File: src/rtl/cpu_control_fsm_pkg.sv
// cpu_control_fsm_pkg: opcodes, state encoding and instruction field positions for the control FSM
package cpu_control_fsm_pkg;
   localparam logic [3:0] OP_NOP = 4'h0;
   localparam logic [3:0] OP_LDI = 4'h1;
   localparam logic [3:0] OP_ADD = 4'h2;
   localparam logic [3:0] OP_SUB = 4'h3;
   localparam logic [3:0] OP_AND = 4'h4;
   localparam logic [3:0] OP_OR  = 4'h5;
   localparam logic [3:0] OP_XOR = 4'h6;
   localparam logic [3:0] OP_CMP = 4'h7;
   localparam logic [3:0] OP_JMP = 4'h8;
   localparam logic [3:0] OP_JC  = 4'h9;
   localparam logic [3:0] OP_JZ  = 4'hA;
   localparam logic [3:0] OP_JN  = 4'hB;
   localparam logic [3:0] OP_JP  = 4'hC;
   localparam logic [3:0] OP_HLT = 4'hF;
   localparam int OPC_MSB = 15;
   localparam int OPC_LSB = 12;
   localparam int IMM_MSB = 7;
   localparam int IMM_LSB = 0;
   typedef enum logic [1:0] {
      S_FETCH   = 2'd0,
      S_DECODE  = 2'd1,
      S_EXECUTE = 2'd2,
      S_HALT    = 2'd3
   } state_e;
   function automatic logic writes_acc(input logic [3:0] op);
      return (op >= OP_LDI) && (op <= OP_XOR);
   endfunction
   function automatic logic writes_flags(input logic [3:0] op);
      return (op >= OP_ADD) && (op <= OP_CMP);
   endfunction
endpackage

File: src/rtl/cpu_control_fsm_branch_cond.sv
// branch_cond: decides whether the current opcode is a taken branch given the flag inputs
module branch_cond
   import cpu_control_fsm_pkg::*;
(
   input  logic [3:0] opcode,
   input  logic       C,
   input  logic       N,
   input  logic       P,
   input  logic       Z,
   output logic       taken
);
   always_comb
      taken = (opcode == OP_JMP) | ((opcode == OP_JC) & C) | ((opcode == OP_JZ) & Z) |
              ((opcode == OP_JN) & N) | ((opcode == OP_JP) & P);
endmodule

File: src/rtl/cpu_control_fsm.sv
// cpu_control_fsm: fetch/decode/execute sequencer owning the program counter and instruction register
module cpu_control_fsm
   import cpu_control_fsm_pkg::*;
#(
   parameter int ADDR_WIDTH  = 8,
   parameter int INSTR_WIDTH = 16
) (
   input  logic                   clk,
   input  logic                   rst,
   input  logic                   run,
   input  logic [INSTR_WIDTH-1:0] instr,
   input  logic                   C,
   input  logic                   N,
   input  logic                   P,
   input  logic                   Z,
   output logic [ADDR_WIDTH-1:0]  pc,
   output logic [3:0]             alu_op,
   output logic [7:0]             imm,
   output logic                   acc_we,
   output logic                   enaf,
   output logic                   halted
);
   state_e                 state_q, state_d;
   logic [INSTR_WIDTH-1:0] ir_q, ir_d;
   logic [ADDR_WIDTH-1:0]  pc_q, pc_d;
   logic [3:0]             opcode;
   logic [7:0]             imm_f;
   logic                   taken;
   logic                   unused_ir;
   assign opcode    = ir_q[OPC_MSB:OPC_LSB];
   assign imm_f     = ir_q[IMM_MSB:IMM_LSB];
   assign unused_ir = ^ir_q[OPC_LSB-1:IMM_MSB+1];
   branch_cond u_branch_cond (
      .opcode (opcode),
      .C      (C),
      .N      (N),
      .P      (P),
      .Z      (Z),
      .taken  (taken)
   );
   always_ff @(posedge clk or posedge rst) begin
      if (rst) begin
         state_q <= S_FETCH;
         ir_q    <= '0;
         pc_q    <= '0;
      end else begin
         state_q <= state_d;
         ir_q    <= ir_d;
         pc_q    <= pc_d;
      end
   end
   // flags are sampled live in EXECUTE so a preceding flag update is already visible
   always_comb begin
      state_d = state_q;
      ir_d    = ir_q;
      pc_d    = pc_q;
      case (state_q)
         S_FETCH: begin
            state_d = run ? S_DECODE : S_FETCH;
            ir_d    = run ? instr : ir_q;
         end
         S_DECODE: state_d = S_EXECUTE;
         S_EXECUTE: begin
            state_d = (opcode == OP_HLT) ? S_HALT : S_FETCH;
            pc_d    = (opcode == OP_HLT) ? pc_q :
                      taken ? ADDR_WIDTH'(imm_f) : pc_q + ADDR_WIDTH'(1);
         end
         default: state_d = S_HALT;
      endcase
   end
   always_comb begin
      alu_op = (state_q == S_EXECUTE) ? opcode : 4'h0;
      acc_we = (state_q == S_EXECUTE) && writes_acc(opcode);
      enaf   = (state_q == S_EXECUTE) && writes_flags(opcode);
      halted = (state_q == S_HALT);
   end
   assign pc  = pc_q;
   assign imm = imm_f;
endmodule

File: config.mk
export PLATFORM = ihp-sg13g2
export DESIGN_NAME = cpu_control_fsm
export DESIGN_NICKNAME = d
export VERILOG_FILES = /design/src/rtl/cpu_control_fsm_pkg.sv /design/src/rtl/cpu_control_fsm_branch_cond.sv /design/src/rtl/cpu_control_fsm.sv
export SDC_FILE = /design/constraint.sdc
export NUM_CORES = 1
export LEC_CHECK = 0
export ABC_AREA = 0
export BUFFER_PORTS_ARGS = -buffer_cell sg13g2_buf_2
export CORE_MARGIN = 20
export CORE_UTILIZATION = 35
export DETAILED_ROUTE_END_ITERATION = 7
export GPL_ROUTABILITY_DRIVEN = 0
export PLACE_DENSITY = 0.62
export SLEW_MARGIN = 30
export SYNTH_ARGS = -nofsm -noshare
export SYNTH_HDL_FRONTEND = slang
export SYNTH_HIERARCHICAL = 1
export SYNTH_SLANG_ARGS = --single-unit
File: constraint.sdc
create_clock -name clk -period 1.1 [get_ports clk]
set_input_delay 0 -clock clk [delete_from_list [all_inputs] [get_ports clk]]
set_output_delay 0 -clock clk [all_outputs]
set_load 0.05 [all_outputs]
==> metrics, run 1 <==
clock-pin transition on the worst setup and hold timing paths 0.05 ns; CTS sink cnt 22; simple-gate portion of the synthesized area 18.6%; DR vias 1073; Antenna Nets Post-Route 0; Mapped Cells 122; GRT Metal2 Usage 13.1%; Layout area overhead 37.2%; beginning of the critical path ir_q[13]; Period minus WS final 1.13 ns; layout cell share with drive strength beyond 1 35.2%; final hold violation count 0; I/O Buffers 41; I/O pin total 46; slew of the pin with the lowest slew margin 0.210 ns; Layout fillers 316; complex-gate fraction of the synthesized area 11.3%; mux contribution to synthesized area 11.2%; mapped cell area 2120 µm²; well tap count 0; worst skew pair latency 0.20 ns; Ys Warns 4; Initial Util 38.1%; required time of the critical path 1.16 ns; pin count of the biggest net entering global routing 9; critical path peak fanout 5; clk buf depth 2; fin worst setup slack -0.0302 ns; unrepaired setup endpoints after global routing yes; Num CTS Buffers 5; ant diodes 0; worst vdd ir 6690 µV; total negative setup slack -0.0653 ns; XOR/XNOR Fraction of Synth Area 0%; Setup crit start kind register; failing checks negative setup slack; DR WL/cell 25.0 µm; final wirelength 4820 µm; nets 216; first-pass GRT wire length 7430 µm; max-fanout violation count 0; Die Ht 118 µm; Pleak 0.185 µW; initial antenna violation count 0; Hold WC Path Type input port to async pin; Synth top area share 50.9%; GRT Total Usage 4.89%; critical path class register to register; Unique masters post-synth 26; largest cells by area after synthesis dfrbpq_1 51%, mux2_1 10%, o21ai_1 5.6%, buf_1 3.1%, nor2_1 3.1%; Placeable Area 5550 µm²; main combinational cell family by area after synthesis simple AND/OR/NAND/NOR gates; top cells by count, synth 22 x dfrbpq_1, 13 x o21ai_1, 12 x mux2_1; headroom to the max-slew limit 91.6%; outcome finished, violations left; sequential share of the synthesized area 50.9%; reg2reg start ir_q[13]; Pwr Density 1500 nW/µm²; Final Cycle Share 103%; Initial DRC Count 108; die area 13900 µm²; Metal3 usage 7.06%; Main synth FF type dfrbpq_1; Syn Area/Cell 17.4 µm²; Residual DRC 0; Arrival @ worst endpoint 1.19 ns; Die Width 118 µm; skew final 0.00378 ns; CTS tree built; endpoints failing setup 4; Final HPWL DP 3600 µm; GR Layer Usage Metal4 0.205%; Initial DRT Pass Iterations 4; H-Tree Depth 2; Post-Synthesis Net Count 145; post-synth top area cell dfrbpq_1; Max Cap Viol 0; register bit total from synthesis 22; CTS Root Cell buf_4; Critical Path End Type register; busiest grt layer Metal2; total power 4350 µW; GR Overflow Total 0; vias per cell 5.56; Max Slew Vio Count 0; fmax 885 MHz; vias in the first global route 1146; Rows 19; most common cell in the netlist dfrbpq_1; final hold slack 0.174 ns
## repair_timing
item,4_1_cts,5_1_grt
pin swaps,2,5
setup buffers,3,4
resized for setup,5,3
hold buffers,12,1
endpoints found under the hold margin,12,1
endpoints found under the setup margin,6,8
## registers in the layout, indices dropped and copies added (netlist names)
signal,flops
state_q,2
ir_q,12
pc,8
## report_power, final
part | total (µW) | switching, µW | internal, µW
clock | 362 | 188 | 173
combinational | 2090 | 1270 | 818
sequential | 1900 | 257 | 1640
total | 4350 | 1720 | 2630
## critical path, cell delays in order (launching register included)
cell and delay [ns]:
dfrbpq_2 0.20, mux2_1 0.14, nand2_1 0.06, a221oi_1 0.17
buf_2 0.16, buf_8 0.09, and2_1 0.08, o21ai_1 0.06
o21ai_1 0.05
## cell type report
| class | instances | area (µm²) | area share, % |
|---|---|---|---|
| clock buffer | 5 | 72.6 | 2.50 |
| multi-input combinational | 78 | 884 | 30.4 |
| sequential | 22 | 1080 | 37.3 |
| timing repair buffer | 76 | 795 | 27.4 |
| inverter | 10 | 59.9 | 2.06 |
| clock inverter | 2 | 10.9 | 0.375 |
## placed cells by master, fill, tap and decap left out, drive strengths merged, types with 6 or more instances in the layout
master	Yosys	routed
buf	12	68
mux2	13	13
dlygate4sd3	0	13
inv	10	12
a21oi	6	6
nor2	9	9
nand2	7	7
o21ai	13	13
and2	6	6
dfrbpq	22	22
## metrics by stage
stage | std cells | util [%] | worst slack [ns] | area [µm²]
after floorplan | 122 | - | 0.000360 | 2120
after global placement | 166 | 45.3 | 0.00453 | 2520
after detailed placement | 166 | 45.3 | -0.0374 | 2520
after CTS | 188 | 51.3 | -0.0261 | 2850
after global routing | 193 | 52.3 | -0.107 | 2900
final | 193 | 52.3 | -0.0302 | 2900
## path summary, 6_finish.rpt
check                      cells past startpoint  slack [ns]       end
max                                            8       -0.03     pc[0]
min                                            2        0.17  ir_q[13]
max reg2reg                                    8       -0.03     pc[0]
min reg2reg                                    2        0.32     pc[3]
max in group asynchronous                      3        0.71     pc[2]
min in group clk                               6        0.31     pc[5]
## metal layers
metal | routed length [µm] | part of all wire (%)
Metal2 | 2680 | 56
Metal3 | 2030 | 42
Metal4 | 105 | 2.2
Metal5 | 0 | 0
## logic make-up (layout without fill, tap and decap cells)
kind of cell,Yosys count,in the layout
and+or+nand+nor,41,41
AOI/OAI and AO/OA,24,24
DFF,22,22
buffers and inverters,22,93
muxes,13,13
(Power assumes the default switching activity.)
==> run 2, diff against run 1 <==
SKIP_CTS_REPAIR_TIMING = 1   (was not set)
==> metrics, run 2 (synthesis gave the netlist of run 1 again) <==
skew final 0.00318 ns (-0.000599 ns); vias per cell 5.63 (+1.2%); Final Cycle Share 104% (+1.5 points); critical path peak fanout 5 (unchanged); unrepaired setup endpoints after global routing yes; Initial Util 38.1% (unchanged); GRT Total Usage 4.68% (-0.21 points); CTS sink cnt 22 (unchanged); GR Overflow Total 0 (unchanged); H-Tree Depth 2 (unchanged); Initial DRT Pass Iterations 4 (unchanged); most common cell after layout, fill and taps aside buf_2; Layout fillers 314 (-0.63%); max FFs per register 12 (unchanged); Initial DRC Count 86 (-20%); endpoints failing setup 5 (+1); Residual DRC 0 (unchanged); total power 4300 µW (-1.3%); Antenna Nets Post-Route 0 (unchanged); sequential share of power 44.3% (+0.6 points); I/O pin total 46 (unchanged); Placeable Area 5550 µm² (unchanged); max-fanout violation count 0 (unchanged); fmax 872 MHz (-1.5%); Switching Share 39.6% (+0.14 points); first-pass GRT wire length 7040 µm (-5.2%); final hold violation count 1 (+1); clock share of power 8.5% (+0.2 points); critical path class register to register; ant diodes 0 (unchanged); fin worst setup slack -0.0471 ns (-0.0169 ns); Pleak 0.189 µW (+2.1%); Sw Pwr 1700 µW (-0.95%); DR WL/cell 25.1 µm (+0.38%); Period minus WS final 1.15 ns (+0.0169 ns); initial antenna violation count 0 (unchanged); vias in the first global route 1090 (-4.9%); layout cell share with drive strength beyond 1 34.6% (-0.66 points); Pwr Density 1510 nW/µm² (+0.83%); Max Cap Viol 0 (unchanged); Internal Power 2590 µW (-1.6%); die area 13900 µm² (unchanged); headroom to the max-slew limit 91.7% (about the same); outcome finished, violations left; Die Ht 118 µm (unchanged); worst skew pair latency 0.20 ns (about the same); well tap count 0 (unchanged); Max Slew Vio Count 0 (unchanged); final cell count without fillers 188 (-2.6%); Rows 19 (unchanged); Final HPWL DP 3600 µm (unchanged); Setup crit start kind register; required time of the critical path 1.16 ns (about the same); most frequent cells in the layout 47 x buf_2, 19 x dfrbpq_1, 13 x o21ai_1; Hold WC Path Type input port to register; Gate power share 47.2% (-0.8 points); Die Width 118 µm (unchanged); nets 211 (-2.3%); Most flops, register ir_q; total negative setup slack -0.126 ns (-0.0608 ns); worst vdd ir 6720 µV (+0.37%); Placed Cells incl. Taps 166 (unchanged); pin count of the biggest net entering global routing 9 (unchanged); I/O Buffers 41 (unchanged); DR vias 1058 (-1.4%); failing checks negative hold slack, negative setup slack; slew of the pin with the lowest slew margin 0.209 ns (-0.000762 ns); clock-pin transition on the worst setup and hold timing paths 0.05 ns (about the same); Layout area overhead 34.3%; Arrival @ worst endpoint 1.21 ns (+0.02 ns); Num CTS Buffers 5 (unchanged); CTS tree built; DP Worst Slack -0.0374 ns (unchanged); Critical Path End Type register; CTS Root Cell buf_4; clk buf depth 2 (unchanged); final wirelength 4710 µm (-2.2%); final hold slack -0.000413 ns (-0.175 ns)
## run 2: routing by layer
layer	global-route usage, %	share of wire, %	vias to the layer above	wire length, µm
Metal5	0	0	-	0
Metal4	0.205	2.1	0	100
Metal3	7.11	43	19	2030
Metal2	12.1	55	470	2580
Metal1	-	-	569	-
## run 2: final timing paths
path                       slack, ns  cells after the start          to      from
setup / recovery               -0.05                      8       pc[0]  ir_q[13]
hold / removal               -0.0004                      3  state_q[0]       run
setup reg to reg               -0.05                      8       pc[0]  ir_q[13]
hold reg to reg                 0.31                      2       pc[3]     pc[3]
max in group asynchronous       0.72                      3     ir_q[0]       rst
min in group asynchronous       0.17                      2    ir_q[13]       rst
## run 2: area by class of cell
class | count | area (µm²) | share of cell area [%]
inverter | 10 | 59.9 | 2.11
sequential | 22 | 1080 | 38.1
timing repair buffer | 71 | 740 | 26.0
clock inverter | 2 | 10.9 | 0.383
multi-input combinational | 78 | 876 | 30.8
clock buffer | 5 | 72.6 | 2.55
## run 2: per-stage QoR
step | utilization (%) | instance area, µm²
floorplan | - | 2120
finish | 51.2 | 2840
detailed placement | 45.3 | 2520
CTS | 46.8 | 2600
global route | 51.2 | 2840
global placement | 45.3 | 2520
## run 2: power by group through the flow
| stage | sequential [µW] | clock (µW) | combinational (µW) |
|---|---|---|---|
| after floorplan | 2080 | 0 | 1200 |
| after global placement | 1890 | 0 | 1910 |
| after detailed placement | 1910 | 0 | 1940 |
| after CTS | 1900 | 369 | 1950 |
| after global routing | 1950 | 404 | 2190 |
| final | 1900 | 365 | 2030 |
## run 2: worst max-delay path, cell delays in order (launching register included)
cell and delay, ns:
dfrbpq_2 0.20, mux2_1 0.14, nand2_1 0.06, a221oi_1 0.18, buf_2 0.16, buf_8 0.09
and2_1 0.08, o21ai_1 0.06, o21ai_1 0.05
==> run 3, diff against run 2 <==
BUFFER_PORTS_ARGS = -buffer_cell sg13g2_buf_4   (was -buffer_cell sg13g2_buf_2)
PLACE_DENSITY = 0.69   (was 0.62)
==> metrics, run 3 (synthesis gave the netlist of run 1 again) <==
outcome finished, violations left; failing checks negative hold slack; slew of the pin with the lowest slew margin 0.231 ns (+0.0225 ns); Placed Cells incl. Taps 167 (+0.60%); Rows 19 (unchanged); worst vdd ir 9920 µV (+48%); initial antenna violation count 0 (unchanged); DR WL/cell 26.1 µm (+4.4%); nets 210 (-0.47%); critical path peak fanout 4 (-1); Hold WC Path Type input port to register; first-pass GRT wire length 7440 µm (+5.7%); I/O pin total 46 (unchanged); Antenna Nets Post-Route 0 (unchanged); Pwr Density 1490 nW/µm² (-1.6%); pin count of the biggest net entering global routing 9 (unchanged); Max Slew Vio Count 0 (unchanged); final hold slack -0.000931 ns (-0.000518 ns); H-Tree Depth 2 (unchanged); clock-pin transition on the worst setup and hold timing paths 0.04 ns (about the same); vias per cell 5.89 (+4.6%); most common cell after layout, fill and taps aside buf_4; Die Ht 118 µm (unchanged); fmax 918 MHz (+5.3%); Arrival @ worst endpoint 1.16 ns (-0.05 ns); Initial Util 38.1% (unchanged); GRT Total Usage 4.83% (+0.15 points); Placeable Area 5550 µm² (unchanged); Num CTS Buffers 5 (unchanged); Critical Path End Type register; CTS Root Cell buf_4; DR vias 1107 (+4.6%); Final Cycle Share 99.0% (-5.3 points); layout cell share with drive strength beyond 1 35.6% (+1.1 points); Setup crit start kind register; max FFs per register 12 (unchanged); CTS tree built; CTS sink cnt 22 (unchanged); headroom to the max-slew limit 90.8% (-0.90 points); Initial DRT Pass Iterations 4 (unchanged); final cell count without fillers 188 (unchanged); dpl cell area 2740 µm² (+8.9%); Initial DRC Count 100 (+16%); critical path class register to register; Pleak 0.180 µW (-4.6%); die area 13900 µm² (unchanged); Die Width 118 µm (unchanged); worst skew pair latency 0.19 ns (about the same); unrepaired setup endpoints after global routing yes; skew final 0.00170 ns (-0.00148 ns); Final HPWL DP 3820 µm (+6.2%); Period minus WS final 1.09 ns (-0.0581 ns); Max Cap Viol 0 (unchanged); Most flops, register ir_q; vias in the first global route 1156 (+6.1%); well tap count 0 (unchanged); fin util 55.7% (+4.5 points); total negative setup slack 0 ns (+0.126 ns); ant diodes 0 (unchanged); required time of the critical path 1.17 ns (about the same); endpoints failing setup 0 (-5); max-fanout violation count 0 (unchanged); I/O Buffers 41 (unchanged); final hold violation count 1 (unchanged); GR Overflow Total 0 (unchanged); Layout area overhead 46.1%; clk buf depth 2 (unchanged); final wirelength 4920 µm (+4.4%); Final Cell Area 3090 µm² (+8.8%); Residual DRC 0 (unchanged); most frequent cells in the layout 48 x buf_4, 19 x dfrbpq_1, 13 x o21ai_1
run 3: cell types whose count changed in the layout (fill, tap and decap cells not counted):
cell,previous run,this run
buf_8,1,3
buf_1,9,12
nor3_2,0,1
buf_2,47,3
inv_1,11,10
inv_4,1,2
a21oi_2,0,1
buf_4,7,48
a21oi_1,6,5
nor3_1,5,4
dlygate4sd3_1,12,10
run 3: area by class of cell:
| class | instances | area, µm² |
|---|---|---|
| clock buffers | 6 | 79.8 |
| clock inverters | 2 | 10.9 |
| fillers | 296 | 2460 |
| inverters | 10 | 65.3 |
| multi-input cells | 78 | 889 |
| flip-flops and latches | 22 | 1080 |
| repair buffers | 70 | 965 |
run 3: stage by stage:
step	worst slack [ns]	total power, µW
6_report	0.0109	4600
5_1_grt	-0.0332	4840
2_1_floorplan	0.000360	3280
3_5_place_dp	-0.0180	4040
3_3_place_gp	0.0468	3990
4_1_cts	-0.0257	4420
run 3: worst paths after layout:
kind	start	end	slack, ns	depth (start not counted)
max	ir_q[13]	pc[3]	0.01	9
min	instr[15]	ir_q[15]	-0.0009	2
max reg2reg	ir_q[13]	pc[3]	0.01	9
min reg2reg	pc[0]	pc[0]	0.33	1
max in group asynchronous	rst	ir_q[2]	0.64	3
min in group asynchronous	rst	ir_q[4]	0.16	2
run 3: routing by layer:
metal	wire, µm	track usage, %	up-vias
Metal4	84	0	0
Metal5	0	0	-
Metal3	2300	8.55	19
Metal1	-	-	567
Metal2	2530	11.1	521
run 3: power breakdown:
| group | total (µW) | internal (µW) | switching [µW] |
|---|---|---|---|
| Sequential | 1910 | 1640 | 268 |
| Combinational | 2320 | 1010 | 1310 |
| Clock | 362 | 183 | 179 |
run 3: critical path: stages (launching register included):
cell and delay (ns):
dfrbpq_2 0.20, mux2_1 0.14, nand2_1 0.05, a221oi_1 0.13
buf_2 0.14, inv_4 0.04, buf_8 0.08, o21ai_1 0.04
a21oi_1 0.09, a21oi_2 0.07
